==> src/rtl/imem_port_arbiter_pkg.sv <==
// Shared types and helpers for the instruction-memory port arbiter.
// Owner encoding for the in-flight response and the address legality check.
package imem_arb_pkg;

    typedef enum logic [1:0] {
        OWN_NONE = 2'd0,
        OWN_IF   = 2'd1,
        OWN_DBG  = 2'd2
    } owner_e;

    localparam int DEF_DATA_W      = 32;
    localparam int DEF_DEPTH_WORDS = 32768;
    localparam int DEF_STARVE_MAX  = 4;

    // Word aligned and the word index lands inside the array.
    function automatic logic addr_ok(input logic [31:0] addr, input int unsigned depth);
        logic [31:0] w_idx;
        w_idx = {2'b00, addr[31:2]};
        return (addr[1:0] == 2'b00) && (w_idx < depth);
    endfunction

endpackage

==> src/rtl/imem_port_arbiter_if.sv <==
// Requester and memory-side signals of the arbiter, grouped as one bundle.
// slave = arbiter view, master = requesters plus memory array view.
interface imem_port_arbiter_if #(
    parameter int DATA_W = 32,
    parameter int IDX_W  = 15
);
    logic              if_req;
    logic [31:0]       if_addr;
    logic              if_gnt;
    logic              if_rvalid;
    logic [DATA_W-1:0] if_rdata;
    logic              if_err;

    logic              dbg_req;
    logic              dbg_we;
    logic [31:0]       dbg_addr;
    logic [DATA_W-1:0] dbg_wdata;
    logic              dbg_gnt;
    logic              dbg_rvalid;
    logic [DATA_W-1:0] dbg_rdata;
    logic              dbg_err;

    logic              mem_en;
    logic              mem_we;
    logic [IDX_W-1:0]  mem_idx;
    logic [DATA_W-1:0] mem_wdata;
    logic [DATA_W-1:0] mem_rdata;

    modport slave (
        input  if_req, if_addr,
        input  dbg_req, dbg_we, dbg_addr, dbg_wdata,
        input  mem_rdata,
        output if_gnt, if_rvalid, if_rdata, if_err,
        output dbg_gnt, dbg_rvalid, dbg_rdata, dbg_err,
        output mem_en, mem_we, mem_idx, mem_wdata
    );

    modport master (
        output if_req, if_addr,
        output dbg_req, dbg_we, dbg_addr, dbg_wdata,
        output mem_rdata,
        input  if_gnt, if_rvalid, if_rdata, if_err,
        input  dbg_gnt, dbg_rvalid, dbg_rdata, dbg_err,
        input  mem_en, mem_we, mem_idx, mem_wdata
    );

endinterface

==> src/rtl/imem_port_arbiter_starve_cnt.sv <==
// Counts consecutive cycles a pending DBG request was refused, saturating.
// force_dbg is registered state; it lets DBG jump ahead of IF for one grant.
module imem_arb_starve_cnt #(
    parameter int STARVE_MAX = 4
) (
    input  logic clk,
    input  logic rst,
    input  logic dbg_req,
    input  logic dbg_gnt,
    output logic force_dbg
);

    localparam int CNT_W = $clog2(STARVE_MAX + 1);
    localparam logic [CNT_W-1:0] CNT_MAX = CNT_W'(STARVE_MAX);

    logic [CNT_W-1:0] r_cnt;

    always_ff @(posedge clk) begin
        if (rst) begin
            r_cnt <= '0;
        end else if (dbg_req && !dbg_gnt) begin
            if (r_cnt != CNT_MAX) begin
                r_cnt <= r_cnt + 1'b1;
            end
        end else begin
            r_cnt <= '0;
        end
    end

    assign force_dbg = (r_cnt == CNT_MAX);

endmodule

==> src/rtl/imem_port_arbiter.sv <==
// Shares one synchronous-read instruction memory port between fetch and debug.
// Grant is combinational; the response comes exactly one cycle after grant.
module imem_port_arbiter
    import imem_arb_pkg::*;
#(
    parameter int DATA_W      = DEF_DATA_W,
    parameter int DEPTH_WORDS = DEF_DEPTH_WORDS,
    parameter int IDX_W       = $clog2(DEPTH_WORDS),
    parameter int STARVE_MAX  = DEF_STARVE_MAX
) (
    input  logic                clk,
    input  logic                rst,
    imem_port_arbiter_if.slave  bus
);

    logic        w_force_dbg;
    logic        w_if_gnt;
    logic        w_dbg_gnt;
    logic        w_any_gnt;
    logic [31:0] w_sel_addr;
    logic        w_addr_ok;
    logic        w_mem_en;

    owner_e      r_owner;
    logic        r_err;
    logic        r_we;
    owner_e      w_owner_nxt;
    logic        w_err_nxt;
    logic        w_we_nxt;

    logic        w_if_rvalid;
    logic        w_dbg_rvalid;

    imem_arb_starve_cnt #(
        .STARVE_MAX (STARVE_MAX)
    ) u_starve (
        .clk       (clk),
        .rst       (rst),
        .dbg_req   (bus.dbg_req),
        .dbg_gnt   (w_dbg_gnt),
        .force_dbg (w_force_dbg)
    );

    // IF wins unless it is idle or DBG has been refused long enough.
    always_comb begin
        w_if_gnt  = 1'b0;
        w_dbg_gnt = 1'b0;
        if (!rst) begin
            if (bus.dbg_req && (!bus.if_req || w_force_dbg)) begin
                w_dbg_gnt = 1'b1;
            end else if (bus.if_req) begin
                w_if_gnt = 1'b1;
            end
        end
    end

    assign w_any_gnt  = w_if_gnt || w_dbg_gnt;
    assign w_sel_addr = w_dbg_gnt ? bus.dbg_addr : bus.if_addr;
    assign w_addr_ok  = addr_ok(w_sel_addr, DEPTH_WORDS);
    assign w_mem_en   = w_any_gnt && w_addr_ok;

    assign bus.if_gnt    = w_if_gnt;
    assign bus.dbg_gnt   = w_dbg_gnt;
    assign bus.mem_en    = w_mem_en;
    assign bus.mem_we    = w_mem_en && w_dbg_gnt && bus.dbg_we;
    assign bus.mem_idx   = w_mem_en ? w_sel_addr[IDX_W+1:2] : '0;
    assign bus.mem_wdata = w_mem_en ? bus.dbg_wdata : '0;

    always_comb begin
        w_owner_nxt = OWN_NONE;
        w_err_nxt   = 1'b0;
        w_we_nxt    = 1'b0;
        if (w_dbg_gnt) begin
            w_owner_nxt = OWN_DBG;
            w_err_nxt   = !w_addr_ok;
            w_we_nxt    = bus.dbg_we;
        end else if (w_if_gnt) begin
            w_owner_nxt = OWN_IF;
            w_err_nxt   = !w_addr_ok;
        end
    end

    always_ff @(posedge clk) begin
        if (rst) begin
            r_owner <= OWN_NONE;
            r_err   <= 1'b0;
            r_we    <= 1'b0;
        end else begin
            r_owner <= w_owner_nxt;
            r_err   <= w_err_nxt;
            r_we    <= w_we_nxt;
        end
    end

    // Responses are squashed while rst is high so a grant just before reset is dropped.
    assign w_if_rvalid  = !rst && (r_owner == OWN_IF);
    assign w_dbg_rvalid = !rst && (r_owner == OWN_DBG);

    assign bus.if_rvalid  = w_if_rvalid;
    assign bus.if_err     = w_if_rvalid && r_err;
    assign bus.if_rdata   = (w_if_rvalid && !r_err) ? bus.mem_rdata : '0;

    assign bus.dbg_rvalid = w_dbg_rvalid;
    assign bus.dbg_err    = w_dbg_rvalid && r_err;
    assign bus.dbg_rdata  = (w_dbg_rvalid && !r_err && !r_we) ? bus.mem_rdata : '0;

    a_one_grant : assert property (@(posedge clk) !(w_if_gnt && w_dbg_gnt));
    a_we_needs_en : assert property (@(posedge clk) bus.mem_we |-> bus.mem_en);

endmodule

==> src/flat_wrapper.sv <==
// flat-port wrapper written by rule: the top's interface ports become plain ports
module imem_port_arbiter_flat import imem_arb_pkg::*;
#(
    parameter int DATA_W      = DEF_DATA_W,
    parameter int DEPTH_WORDS = DEF_DEPTH_WORDS,
    parameter int IDX_W       = $clog2(DEPTH_WORDS),
    parameter int STARVE_MAX  = DEF_STARVE_MAX
)
  (clk, rst, bus_if_req, bus_if_addr, bus_dbg_req, bus_dbg_we, bus_dbg_addr, bus_dbg_wdata, bus_mem_rdata, bus_if_gnt, bus_if_rvalid, bus_if_rdata, bus_if_err, bus_dbg_gnt, bus_dbg_rvalid, bus_dbg_rdata, bus_dbg_err, bus_mem_en, bus_mem_we, bus_mem_idx, bus_mem_wdata);
  imem_port_arbiter_if #(.DATA_W(DATA_W), .IDX_W(IDX_W)) bus_i ();
  input  logic clk;
  input  logic rst;
  input wire logic [$bits(bus_i.if_req)-1:0] bus_if_req;
  input wire logic [$bits(bus_i.if_addr)-1:0] bus_if_addr;
  input wire logic [$bits(bus_i.dbg_req)-1:0] bus_dbg_req;
  input wire logic [$bits(bus_i.dbg_we)-1:0] bus_dbg_we;
  input wire logic [$bits(bus_i.dbg_addr)-1:0] bus_dbg_addr;
  input wire logic [$bits(bus_i.dbg_wdata)-1:0] bus_dbg_wdata;
  input wire logic [$bits(bus_i.mem_rdata)-1:0] bus_mem_rdata;
  output wire logic [$bits(bus_i.if_gnt)-1:0] bus_if_gnt;
  output wire logic [$bits(bus_i.if_rvalid)-1:0] bus_if_rvalid;
  output wire logic [$bits(bus_i.if_rdata)-1:0] bus_if_rdata;
  output wire logic [$bits(bus_i.if_err)-1:0] bus_if_err;
  output wire logic [$bits(bus_i.dbg_gnt)-1:0] bus_dbg_gnt;
  output wire logic [$bits(bus_i.dbg_rvalid)-1:0] bus_dbg_rvalid;
  output wire logic [$bits(bus_i.dbg_rdata)-1:0] bus_dbg_rdata;
  output wire logic [$bits(bus_i.dbg_err)-1:0] bus_dbg_err;
  output wire logic [$bits(bus_i.mem_en)-1:0] bus_mem_en;
  output wire logic [$bits(bus_i.mem_we)-1:0] bus_mem_we;
  output wire logic [$bits(bus_i.mem_idx)-1:0] bus_mem_idx;
  output wire logic [$bits(bus_i.mem_wdata)-1:0] bus_mem_wdata;
  assign bus_i.if_req = bus_if_req;
  assign bus_i.if_addr = bus_if_addr;
  assign bus_i.dbg_req = bus_dbg_req;
  assign bus_i.dbg_we = bus_dbg_we;
  assign bus_i.dbg_addr = bus_dbg_addr;
  assign bus_i.dbg_wdata = bus_dbg_wdata;
  assign bus_i.mem_rdata = bus_mem_rdata;
  assign bus_if_gnt = bus_i.if_gnt;
  assign bus_if_rvalid = bus_i.if_rvalid;
  assign bus_if_rdata = bus_i.if_rdata;
  assign bus_if_err = bus_i.if_err;
  assign bus_dbg_gnt = bus_i.dbg_gnt;
  assign bus_dbg_rvalid = bus_i.dbg_rvalid;
  assign bus_dbg_rdata = bus_i.dbg_rdata;
  assign bus_dbg_err = bus_i.dbg_err;
  assign bus_mem_en = bus_i.mem_en;
  assign bus_mem_we = bus_i.mem_we;
  assign bus_mem_idx = bus_i.mem_idx;
  assign bus_mem_wdata = bus_i.mem_wdata;
  imem_port_arbiter #(.DATA_W(DATA_W), .DEPTH_WORDS(DEPTH_WORDS), .IDX_W(IDX_W), .STARVE_MAX(STARVE_MAX)) u_core (.clk(clk), .rst(rst), .bus(bus_i));
endmodule
==> config.mk <==
export PLATFORM = asap7
export DESIGN_NAME = imem_port_arbiter_flat
export DESIGN_NICKNAME = d
export VERILOG_FILES = /design/src/rtl/imem_port_arbiter_pkg.sv /design/src/rtl/imem_port_arbiter_if.sv /design/src/rtl/imem_port_arbiter_starve_cnt.sv /design/src/rtl/imem_port_arbiter.sv /design/src/flat_wrapper.sv
export SDC_FILE = /design/constraint.sdc
export NUM_CORES = 1
export LEC_CHECK = 0
export ABC_CLOCK_PERIOD_IN_PS = 230
export BUFFER_PORTS_ARGS = -buffer_cell BUFx2_ASAP7_75t_R
export CAP_MARGIN = 20
export CORE_MARGIN = 1.5
export CORE_UTILIZATION = 34
export CORNER = BC
export DETAILED_ROUTE_END_ITERATION = 8
export PLACE_DENSITY = 0.85
export SYNTH_ARGS = -nofsm -noshare
export SYNTH_HDL_FRONTEND = slang
export SYNTH_HIERARCHICAL = 1
export SYNTH_MINIMUM_KEEP_SIZE = 0
export SYNTH_SLANG_ARGS = --single-unit
==> constraint.sdc <==
# times in ps, capacitances in fF
create_clock -name clk -period 230 [get_ports clk]
set_input_delay 11.5 -clock clk [delete_from_list [all_inputs] [get_ports clk]]
set_output_delay 11.5 -clock clk [all_outputs]
set_load 5 [all_outputs]
==> metrics.md, run 1 <==
| Metric | Value |
|---|---|
| Cell taking the most area after synthesis | `AND2x2` |
| Reg2reg start | `u_core/u_starve/r_cnt[2]` |
| Slowest stage cell, crit path | `DFFHQNx1` |
| Port buffer count | `251` |
| 1st-iter DRT viols | `80` |
| Starting Density | `34.7%` |
| Total global routing overflow | `0` |
| Reg2reg path depth | `9` |
| CP Capture Type | `primary output` |
| Power per cell area | `4480 nW/um^2` |
| Cell Chain, Critical Path | `INVx1, AND3x1, INVx2, AO211x2, AND5x2, BUFx10, OA21x2, BUFx6f` |
| Count leader, synth | `AND2x2` |
| WL M3 | `485 um` |
| Clk sink count | `7` |
| Synth warn | `34` |
| Placed Area | `42.1 um^2` |
| Full die area | `126 um^2` |
| Peak supply drop | `1560 uV` |
| Violated checks | `setup timing` |
| WP data required | `219 ps` |
| Share of layout cells above drive strength 1 | `84.1%` |
| Final critical-path share of the clock period | `103%` |
| DRC violations left | `0` |
| Synth Instances | `223` |
| Biggest cell delay along the critical path | `39 ps` |
| Largest net degree at the start of global routing | `35` |
| Overall routing resource usage | `10.5%` |
| Max H-tree Level | `1` |
| GPL Wtd Cong | `0.580` |
| Fin crit period | `237 ps` |
| Routed length per instance | `2.19 um` |
| WP buf/inv | `4` |
| Die height | `11.2 um` |
| Hpwl dp | `982 um` |
| M4 Wirelength | `195 um` |
| CTS tree | `built` |
| Sw Ratio | `33.9%` |
| Worst Tran Pin Value | `62.9 ps` |
| Clock Tree Root | `BUFx2` |
| Final design utilization | `69.7%` |
| WP data arrival | `225 ps` |
| Post-synthesis sequential area ratio | `8.84%` |
| Crit path max-delay family | `compound AO/OA/AOI/OAI gates` |
| Drt first pass iters | `4` |
| WHS Endpoint | `u_core/r_owner[0]` |
| Commonest cells in the netlist | `AND2x2, AND3x1, OA21x2` |
| Io pins | `252` |
| RSZ-0062 raised after global routing | `yes` |
| Main synth FF type | `DFFHQNx1` |
| Clock latency on the worst-skew pair | `27 ps` |
| Clock Skew | `1.35 ps` |
| Min setup slack post-route | `-6.83 ps` |
| Sequential share of power | `23.6%` |
| Post-synth ARST share | `0%` |
| Worst min-delay path class | `in2reg` |
| Startpoint types | `flip-flop` |
| Slew Viols, Final | `0` |
| Floorplan row count | `30` |
| Clock power frac | `19.1%` |
| Die Wd | `11.2 um` |
| Total core area | `66.5 um^2` |
| Layout Nets | `606` |
| Hold path startpoint | `bus_dbg_req` |
| Vias in the first global route | `3,362` |
| Syn_nets | `356` |
| Pint | `0.137 mW` |
| Area contributors post-synth | `AND2x2, OA21x2, AND3x1` |
| DR vias/cell | `6.06` |
| Diodes inserted | `0` |
| Reg clk slew, reported paths | `11 ps` |
| Design area | `46.3 um^2` |
| Syn_area_per_cell | `0.104 um^2` |
| Fmax | `4220 MHz` |
| DR vias | `3,223` |
| Synth cell types | `26` |
| Logic pwr share | `57.4%` |
| Global-route wire length before repair | `1710 um` |
| Area fraction of the dominant cell type after synthesis | `25.0%` |
| WL M2 | `335 um` |
| Reg2reg setup slack | `42 ps` |
| WS Path Type | `reg2out` |
| P&R area growth vs syn | `101%` |
| Cell count of the worst hold path | `3` |
| Inserted Clock Buffers | `3` |
| Mapped Area | `23.1 um^2` |
| MaxCap Viol Count | `0` |
| Status | `complete, but fails checks` |
| Antenna Nets Post-Route | `0` |
| Clock tree buffer depth | `2` |
| Final Hold Viols | `0` |
| Max FO, Critical Path | `33` |
| Leakage | `39.7 nW` |
| R2R Path End | `u_core/u_starve/r_cnt[2]` |
| NetSw | `0.0703 mW` |
| Finish-stage setup viols | `47` |
| WL final | `1170 um` |
| Flop and latch count out of synthesis | `7` |
| Max-slew headroom | `80.3%` |
==> power by group through the flow <==
| stage | Clock, mW | Sequential, mW | Combinational [mW] |
|---|---|---|---|
| final | 0.0396 | 0.0489 | 0.119 |
| after global routing | 0.0430 | 0.0490 | 0.124 |
| after CTS | 0.0401 | 0.0489 | 0.118 |
| after detailed placement | 0 | 0.0501 | 0.118 |
| after global placement | 0 | 0.0501 | 0.117 |
| after floorplan | 0 | 0.0505 | 0.0512 |
==> per-layer routing <==
layer	vias to the layer above	track usage [%]	part of all wire, %
M1	1265	-	-
M2	1505	17.2	29
M3	311	19.8	42
M4	142	7.74	17
M5	0	7.40	13
M6	0	0	0
M7	-	0	0
==> worst max-delay path by stage <==
| stage | from | depth (start not counted) | slack (ps) | end |
|---|---|---|---|---|
| after floorplan | u_core/u_starve/r_cnt[2] | 9 | 20 | u_core/u_starve/r_cnt[2] |
| after global placement | u_core/u_starve/r_cnt[2] | 9 | 24 | bus_mem_idx[3] |
| after detailed placement | u_core/u_starve/r_cnt[2] | 9 | 22 | bus_mem_idx[2] |
| after CTS | u_core/u_starve/r_cnt[2] | 9 | -4 | bus_mem_idx[2] |
| after global routing | u_core/u_starve/r_cnt[2] | 8 | -13 | bus_mem_idx[2] |
| final | u_core/u_starve/r_cnt[2] | 8 | -7 | bus_mem_wdata[18] |
==> worst register-to-register path, stage by stage (launching register included) <==
cell and delay (ps):
DFFHQNx1 39, INVx1 7, AND3x1 14, INVx2 8, AO211x2 30, INVx5 6, BUFx3 22, INVx1 12
AND3x1 22, AND3x2 22
==> flip-flops by register name, summed over array words and instances (netlist names) <==
name / count
u_core/r_we: 1
u_core/r_err: 1
u_core/u_starve/r_cnt: 3
u_core/r_owner: 2
==> cells in the final DEF, fill, tap and decap left out <==
cell type,instances
BUFx2,207
AND2x2,66
BUFx6f,49
AND3x1,37
OA21x2,34
OA22x2,15
BUFx3,12
INVx1,12
OR4x1,8
DFFHQNx1,7
NOR3x1,3
OR3x1,3
INVx2,2
INVx5,2
NOR2x1,2
BUFx4f,1
AO211x2,1
AND4x2,1
AND5x2,1
OR2x2,1
AO21x1,1
AND4x1,1
BUFx12f,1
BUFx10,1
OAI21x1,1
AND3x2,1
XOR2x2,1
OA211x2,1
==> metrics by stage <==
stage | hold WS, ps | total power, mW | worst slack, ps | instances | setup TNS [ps]
final | 7.19 | 0.208 | -6.83 | 532 | -166
after global routing | 6.15 | 0.216 | -12.9 | 532 | -504
after detailed placement | 27.9 | 0.168 | 22.4 | 525 | 0
after CTS | 6.93 | 0.207 | -3.62 | 531 | -49.1
after floorplan | 15.0 | 0.102 | 20.2 | 223 | 0
after global placement | 28.1 | 0.167 | 23.5 | 525 | 0
==> what timing repair did <==
action,CTS,global route
setup buffers,1,1
pin swaps,3,3
resized for setup,136,10
hold endpoints to repair,1,0
hold buffers,1,0
endpoints found under the setup margin,48,49
==> cells by family (layout without fill, tap and decap cells) <==
group           Yosys count  in the layout  synth area share (%)
flops                     7              7                  8.84
xor+xnor                  1              1                 0.694
simple gates            124            124                  49.6
buf+inv                  38            287                  14.0
compound gates           53             53                  26.9
==> cell type report <==
class,count,area [um^2]
flip-flops and latches,7,2.04
inverters,16,0.846
multi-input cells,178,17.8
fillers,346,20.2
repair buffers,267,23.6
well taps,60,1.75
clock buffers,4,0.292
(Power assumes the default switching activity.)
==> run 2, diff against run 1 <==
--- a/config.mk
+++ b/config.mk
@@ -5,11 +5,12 @@
 export SDC_FILE = /design/constraint.sdc
 export NUM_CORES = 1
 export LEC_CHECK = 0
+export ABC_AREA = 1
 export ABC_CLOCK_PERIOD_IN_PS = 230
 export BUFFER_PORTS_ARGS = -buffer_cell BUFx2_ASAP7_75t_R
 export CAP_MARGIN = 20
 export CORE_MARGIN = 1.5
-export CORE_UTILIZATION = 34
+export CORE_UTILIZATION = 36
 export CORNER = BC
 export DETAILED_ROUTE_END_ITERATION = 8
 export PLACE_DENSITY = 0.85
==> run 2 against run 1 <==
Compared with the run above: the run still ends with setup timing unresolved; die area is 4.6% higher; synthesized area is 13% higher; cell count up 13%; combinational power grew 25%; via count is 6.8% higher; clock power down 2%.
==> metrics.md, run 2 <==
| Metric | Value |
|---|---|
| Commonest cells in the netlist | `AND3x1, NOR2x1, INVx1` |
| NetSw | `0.0947 mW (+35%)` |
| Area fraction of the dominant cell type after synthesis | `17.8% (-7.2 points)` |
| Max H-tree Level | `1 (unchanged)` |
| Setup TNS | `-474 ps (-308 ps)` |
| Clock tree buffer depth | `2 (unchanged)` |
| Final critical-path share of the clock period | `106% (+3.0 points)` |
| Post-synth ARST share | `0% (unchanged)` |
| Fin crit period | `244 ps (+6.81 ps)` |
| Clock Skew | `1.31 ps (-0.0459 ps)` |
| WP data required | `219 ps (about the same)` |
| Placed Area | `46.3 um^2 (+9.9%)` |
| Clk sink count | `7 (unchanged)` |
| Clock Tree Root | `BUFx2` |
| Antenna Nets Post-Route | `0 (unchanged)` |
| CP Capture Type | `primary output` |
| Drt first pass iters | `4 (unchanged)` |
| Status | `complete, but fails checks` |
| Logic pwr share | `62.7% (+5.3 points)` |
| Layout Nets | `674 (+11%)` |
| Fillers | `347 (+0.29%)` |
| DR vias/cell | `5.72 (-5.7%)` |
| Final Hold Viols | `0 (unchanged)` |
| Worst Tran Pin Value | `68.4 ps (+5.51 ps)` |
| Sequential share of power | `20.9% (-2.7 points)` |
| Max FO, Critical Path | `8 (-76%)` |
| Syn_area_per_cell | `0.0945 um^2 (-8.7%)` |
| Power per cell area | `4600 nW/um^2 (+2.6%)` |
| Synth warn | `34 (unchanged)` |
| Area contributors post-synth | `AND3x1, NOR2x1, AND2x2` |
| Leakage | `39.9 nW (+0.34%)` |
| Violated checks | `setup timing` |
| Synth Instances | `275 (+23%)` |
| Clock power frac | `16.4% (-2.7 points)` |
| Cell taking the most area after synthesis | `AND3x1` |
| Place WS | `13.8 ps (-8.58 ps)` |
| CTS tree | `built` |
| Routed length per instance | `2.08 um (-5.2%)` |
| Max FFs per register | `3 (unchanged)` |
| DR vias | `3,441 (+6.8%)` |
| Worst min-delay path class | `in2reg` |
| Finish-stage setup viols | `47 (unchanged)` |
| Largest registers | `u_core/u_starve/r_cnt x3, u_core/r_owner x2` |
| Fmax | `4100 MHz (-2.8%)` |
| Mapped Area | `26.0 um^2 (+13%)` |
| Total core area | `71.0 um^2 (+6.7%)` |
| Reg2reg setup slack | `52 ps (+10 ps)` |
| Sw Ratio | `40.0% (+6.1 points)` |
| Global-route wire length before repair | `1860 um (+8.8%)` |
| Slew Viols, Final | `0 (unchanged)` |
| Die Wd | `11.5 um (+2.3%)` |
| Starting Density | `36.6% (+1.9 points)` |
| Port buffer count | `251 (unchanged)` |
| Max-slew headroom | `78.6% (-1.7 points)` |
| Reg clk slew, reported paths | `10 ps (about the same)` |
| Design area | `51.5 um^2 (+11%)` |
| DRC violations left | `0 (unchanged)` |
| Vias in the first global route | `3,465 (+3.1%)` |
| WL final | `1250 um (+7.3%)` |
| Final design utilization | `72.6% (+3.0 points)` |
| Pint | `0.142 mW (+3.6%)` |
| Most frequent cells in the layout | `BUFx2, AND3x1, INVx1` |
| Flop and latch count out of synthesis | `7 (unchanged)` |
| Leading cell type in the layout, fill and taps excluded | `BUFx2` |
| Min setup slack post-route | `-13.6 ps (-6.81 ps)` |
| Largest net degree at the start of global routing | `35 (unchanged)` |
| Total global routing overflow | `0 (unchanged)` |
| Share of layout cells above drive strength 1 | `67.2% (-17 points)` |
| GPL Wtd Cong | `0.564 (-2.7%)` |
| Peak supply drop | `1660 uV (+6.4%)` |
| Synth cell types | `20 (-23%)` |
| Diodes inserted | `0 (unchanged)` |
| WS Path Type | `reg2out` |
| Startpoint types | `flip-flop` |
| Clock latency on the worst-skew pair | `27 ps (about the same)` |
| Io pins | `252 (unchanged)` |
| RSZ-0062 raised after global routing | `yes` |
| MaxCap Viol Count | `0 (unchanged)` |
| Hpwl dp | `1030 um (+4.8%)` |
| Inserted Clock Buffers | `3 (unchanged)` |
| Die height | `11.5 um (+2.3%)` |
| Floorplan row count | `31 (+3.3%)` |
| 1st-iter DRT viols | `115 (+44%)` |
| Main synth FF type | `DFFHQNx1` |
| Full die area | `132 um^2 (+4.6%)` |
| Reg with most FFs | `u_core/u_starve/r_cnt` |
| Syn_nets | `408 (+15%)` |
| Overall routing resource usage | `10.9% (+0.37 points)` |
| Post-synthesis sequential area ratio | `7.85% (-0.99 points)` |
| WP data arrival | `232 ps (+7 ps)` |
| P&R area growth vs syn | `98.3%` |
run 2: changes by cell type after synthesis, sizes merged, moves of 8 or more:
| cell | before | now |
|---|---|---|
| AND3 | 38 | 53 |
| OA22 | 15 | 0 |
| OR4 | 8 | 0 |
| NOR2 | 2 | 74 |
| INV | 16 | 45 |
| OA21 | 34 | 1 |
| NAND2 | 0 | 13 |
| AND2 | 66 | 37 |
| AOI21 | 0 | 17 |
run 2: path summary, 6_finish.rpt:
| check | startpoint | to | cells after the start |
|---|---|---|---|
| worst max-delay path | u_core/u_starve/r_cnt[1] | bus_mem_idx[5] | 11 |
| worst max register to register | u_core/u_starve/r_cnt[1] | u_core/r_err | 10 |
| worst min register to register | u_core/u_starve/r_cnt[2] | u_core/u_starve/r_cnt[0] | 3 |
| worst min-delay path | bus_if_req | u_core/r_owner[0] | 2 |
run 2: area by class of cell:
type | count | area, um^2 | share of cell area, %
timing repair buffer | 280 | 24.6 | 47.8
multi-input combinational | 204 | 20.8 | 40.3
sequential | 7 | 2.06 | 3.99
inverter | 45 | 1.98 | 3.85
clock buffer | 4 | 0.292 | 0.566
tap | 62 | 1.81 | 3.51
run 2: logic make-up (layout without fill, tap and decap cells):
| family | Yosys count | after routing | synth area share, % |
|---|---|---|---|
| AO/OA/AOI/OAI | 23 | 23 | 10.2 |
| XOR/XNOR | 1 | 1 | 0.673 |
| buffers and inverters | 64 | 329 | 15.1 |
| flip-flops | 7 | 7 | 7.85 |
| AND/OR/NAND/NOR | 180 | 180 | 66.2 |
run 2: timing repair:
item,in CTS,in global routing
setup buffers,6,3
endpoints found under the hold margin,2,0
gates resized for setup,126,10
hold buffers,2,0
endpoints found under the setup margin,46,49
gates cloned,1,0
pin swaps,8,1
run 2: stage by stage:
| stage | hold slack, ps | power [mW] | cells |
|---|---|---|---|
| 6_report | 1.82 | 0.237 | 602 |
| 5_1_grt | 0.907 | 0.246 | 602 |
| 4_1_cts | 1.20 | 0.235 | 601 |
| 3_5_place_dp | 26.8 | 0.193 | 588 |
| 3_3_place_gp | 26.5 | 0.191 | 588 |
| 2_1_floorplan | 7.89 | 0.123 | 275 |
run 2: power groups by stage:
stage	sequential (mW)	clock, mW	combinational (mW)
2_1_floorplan	0.0512	0	0.0713
3_3_place_gp	0.0507	0	0.140
3_5_place_dp	0.0507	0	0.142
4_1_cts	0.0495	0.0392	0.147
5_1_grt	0.0495	0.0422	0.154
6_report	0.0495	0.0388	0.149
run 2: metal layers:
metal	vias up	track usage (%)	wire [um]
M1	1365	-	-
M2	1614	19.6	372
M3	325	21.1	549
M4	133	6.33	189
M5	2	6.66	139
M6	2	0	0
M7	-	0	0
run 2: worst max-delay path: stages (launching register included):
cell and delay (ps):
DFFHQNx2 46, NAND2x2 13, NOR2x1 11, OAI21x1 17
NOR2x2 12, NAND2x1 10, NOR2x1 11, OAI21x1 15
BUFx6f 20, BUFx12f 18, NOR2x1 8, BUFx3 18
==> run 3, diff against run 2 <==
--- a/config.mk
+++ b/config.mk
@@ -13,6 +13,7 @@
 export CORE_UTILIZATION = 36
 export CORNER = BC
 export DETAILED_ROUTE_END_ITERATION = 8
+export MAX_ROUTING_LAYER = M5
 export PLACE_DENSITY = 0.85
 export SYNTH_ARGS = -nofsm -noshare
 export SYNTH_HDL_FRONTEND = slang
==> constraint.sdc (replaced) <==
# times in ps, capacitances in fF
create_clock -name clk -period 230 [get_ports clk]
set_input_delay 11.5 -clock clk [delete_from_list [all_inputs] [get_ports clk]]
set_output_delay 11.5 -clock clk [all_outputs]
set_load 1 [all_outputs]
==> run 3 against run 2 <==
Compared with the run above: the flow still finishes with violations (setup timing); register-to-register slack worse by 17 ps; clock skew about the same; clock-buffer cell count stayed put; largest cell class unchanged.
==> metrics.md, run 3 (synthesis gave the netlist of run 2 again) <==
| Metric | Value |
|---|---|
| Status | `complete, but fails checks` |
| Violated checks | `setup timing` |
| Sw Ratio | `36.4% (-3.6 points)` |
| Routed length per instance | `1.91 um (-7.8%)` |
| Reg clk slew, reported paths | `10 ps (about the same)` |
| Diodes inserted | `0 (unchanged)` |
| Die height | `11.5 um (unchanged)` |
| WL final | `1160 um (-7.0%)` |
| WL M2 | `384 um (+3.2%)` |
| Max FFs per register | `3 (unchanged)` |
| Setup TNS | `-293 ps (+180 ps)` |
| 1st-iter DRT viols | `90 (-22%)` |
| Total core area | `71.0 um^2 (unchanged)` |
| Clock Skew | `1.31 ps (+0.00263 ps)` |
| Worst setup path start | `u_core/u_starve/r_cnt[1]` |
| Port buffer count | `251 (unchanged)` |
| WP data required | `219 ps (about the same)` |
| DR vias | `3,390 (-1.5%)` |
| GPL Wtd Cong | `0.594 (+5.4%)` |
| Inserted Clock Buffers | `3 (unchanged)` |
| Layout Nets | `679 (+0.74%)` |
| Logic pwr share | `60.6% (-2.1 points)` |
| Non-Filler Instances | `607 (+0.83%)` |
| Max-slew headroom | `79.4% (+0.81 points)` |
| Leading cell type in the layout, fill and taps excluded | `BUFx2` |
| Pint | `0.143 mW (+0.50%)` |
| Leakage | `36.1 nW (-9.4%)` |
| Fin crit period | `238 ps (-6.01 ps)` |
| Drt first pass iters | `3 (-1)` |
| Most frequent cells in the layout | `BUFx2, BUFx3, AND3x1` |
| Io pins | `252 (unchanged)` |
| Final critical-path share of the clock period | `103% (-2.6 points)` |
| MaxCap Viol Count | `0 (unchanged)` |
| Share of layout cells above drive strength 1 | `67.0% (-0.25 points)` |
| Cells after DPL | `589 (+0.17%)` |
| Floorplan row count | `31 (unchanged)` |
| Worst min-delay path class | `in2reg` |
| Placed Area | `46.0 um^2 (-0.69%)` |
| Clock tree buffer depth | `2 (unchanged)` |
| Power per cell area | `4530 nW/um^2 (-1.5%)` |
| Starting Density | `36.6% (unchanged)` |
| Sequential share of power | `22.1% (+1.2 points)` |
| CP Capture Type | `primary output` |
| Total global routing overflow | `0 (unchanged)` |
| Finish-stage setup viols | `48 (+2.1%)` |
| Die Wd | `11.5 um (unchanged)` |
| Reg with most FFs | `u_core/u_starve/r_cnt` |
| WL M3 | `479 um (-13%)` |
| Largest registers | `u_core/u_starve/r_cnt x3, u_core/r_owner x2` |
| Design area | `49.6 um^2 (-3.8%)` |
| Max FO, Critical Path | `7 (-1)` |
| CTS tree | `built` |
| Hold path startpoint | `bus_if_req` |
| WP data arrival | `226 ps (-6 ps)` |
| Full die area | `132 um^2 (unchanged)` |
| RSZ-0062 raised after global routing | `yes` |
| Startpoint types | `flip-flop` |
| NetSw | `0.0816 mW (-14%)` |
| Overall routing resource usage | `13.0% (+2.1 points)` |
| WS Path Type | `reg2out` |
| Largest net degree at the start of global routing | `35 (unchanged)` |
| Slew Viols, Final | `0 (unchanged)` |
| Hpwl dp | `1040 um (+0.66%)` |
| Clock power frac | `17.4% (+1.0 points)` |
| Peak supply drop | `1560 uV (-6.3%)` |
| Reg2reg start | `u_core/u_starve/r_cnt[1]` |
| Final Hold Viols | `0 (unchanged)` |
| Final design utilization | `69.9% (-2.8 points)` |
| DRC violations left | `0 (unchanged)` |
| Min setup slack post-route | `-7.64 ps (+6.01 ps)` |
| Max H-tree Level | `1 (unchanged)` |
| Worst Tran Pin Value | `65.8 ps (-2.59 ps)` |
| Vias in the first global route | `3,318 (-4.2%)` |
| P&R area growth vs syn | `90.7%` |
| Antenna Nets Post-Route | `0 (unchanged)` |
| DR vias/cell | `5.58 (-2.3%)` |
| Clock latency on the worst-skew pair | `27 ps (about the same)` |
| Global-route wire length before repair | `1700 um (-8.4%)` |
| Clk sink count | `7 (unchanged)` |
| M4 Wirelength | `155 um (-18%)` |
| WHS | `0.923 ps (-0.899 ps)` |
| Clock Tree Root | `BUFx2` |
| Fmax | `4210 MHz (+2.5%)` |
==> run 3: cell types whose count changed in the layout (fill, tap and decap cells not counted), sizes merged <==
cell,change
BUF,+5
==> run 3: cell type report <==
type                       count  area [um^2]
clock buffer                   4        0.292
inverter                      45         1.98
fill                         378         21.4
sequential                     7         2.06
timing repair buffer         285         22.8
tap                           62         1.81
multi-input combinational    204         20.6
==> run 3: final timing paths <==
path,to,slack [ps],cells after the start
max reg2reg,u_core/u_starve/r_cnt[2],35,11
min,u_core/r_owner[0],0.9,2
max,bus_mem_wdata[1],-8,11
min reg2reg,u_core/u_starve/r_cnt[0],59,3
==> run 3: power by group through the flow <==
stage,combinational [mW],sequential (mW),clock (mW)
after floorplan,0.0598,0.0512,0
after global placement,0.129,0.0507,0
after detailed placement,0.130,0.0507,0
after CTS,0.133,0.0495,0.0396
after global routing,0.142,0.0496,0.0415
final,0.136,0.0495,0.0390
==> run 3: routing by layer <==
metal / track usage (%) / vias up / part of all wire (%)
M5: 6.93 / 0 / 12
M1: - / 1376 / -
M4: 5.08 / 132 / 13
M6: - / 0 / 0
M2: 18.8 / 1564 / 33
M3: 18.6 / 318 / 41
M7: - / - / 0
==> run 3: worst max-delay path: stages, from the launching register on <==
cell,delay [ps]
DFFHQNx2,46
NAND2x2,12
NOR2x1,12
OAI21x1,13
NOR2x1,14
NAND2x1,14
NOR2x1,11
OAI21x1,16
BUFx6f,20
BUFx12f,17
NOR2x1,8
BUFx2,14
==> run 3: per-stage QoR <==
step / power, mW / setup WS [ps]
after detailed placement: 0.181 / 10.9
after global placement: 0.180 / 15.5
after floorplan: 0.111 / 1.64
after CTS: 0.222 / -8.21
final: 0.224 / -7.64
after global routing: 0.233 / -17.4
==> run 3: repair_timing <==
item / CTS / global route
setup buffers: 4 / 6
resized for setup: 28 / 36
cloned: 0 / 2
pin swaps: 3 / 5
endpoints found under the setup margin: 48 / 48
endpoints found under the hold margin: 2 / 0
hold buffers: 2 / 0
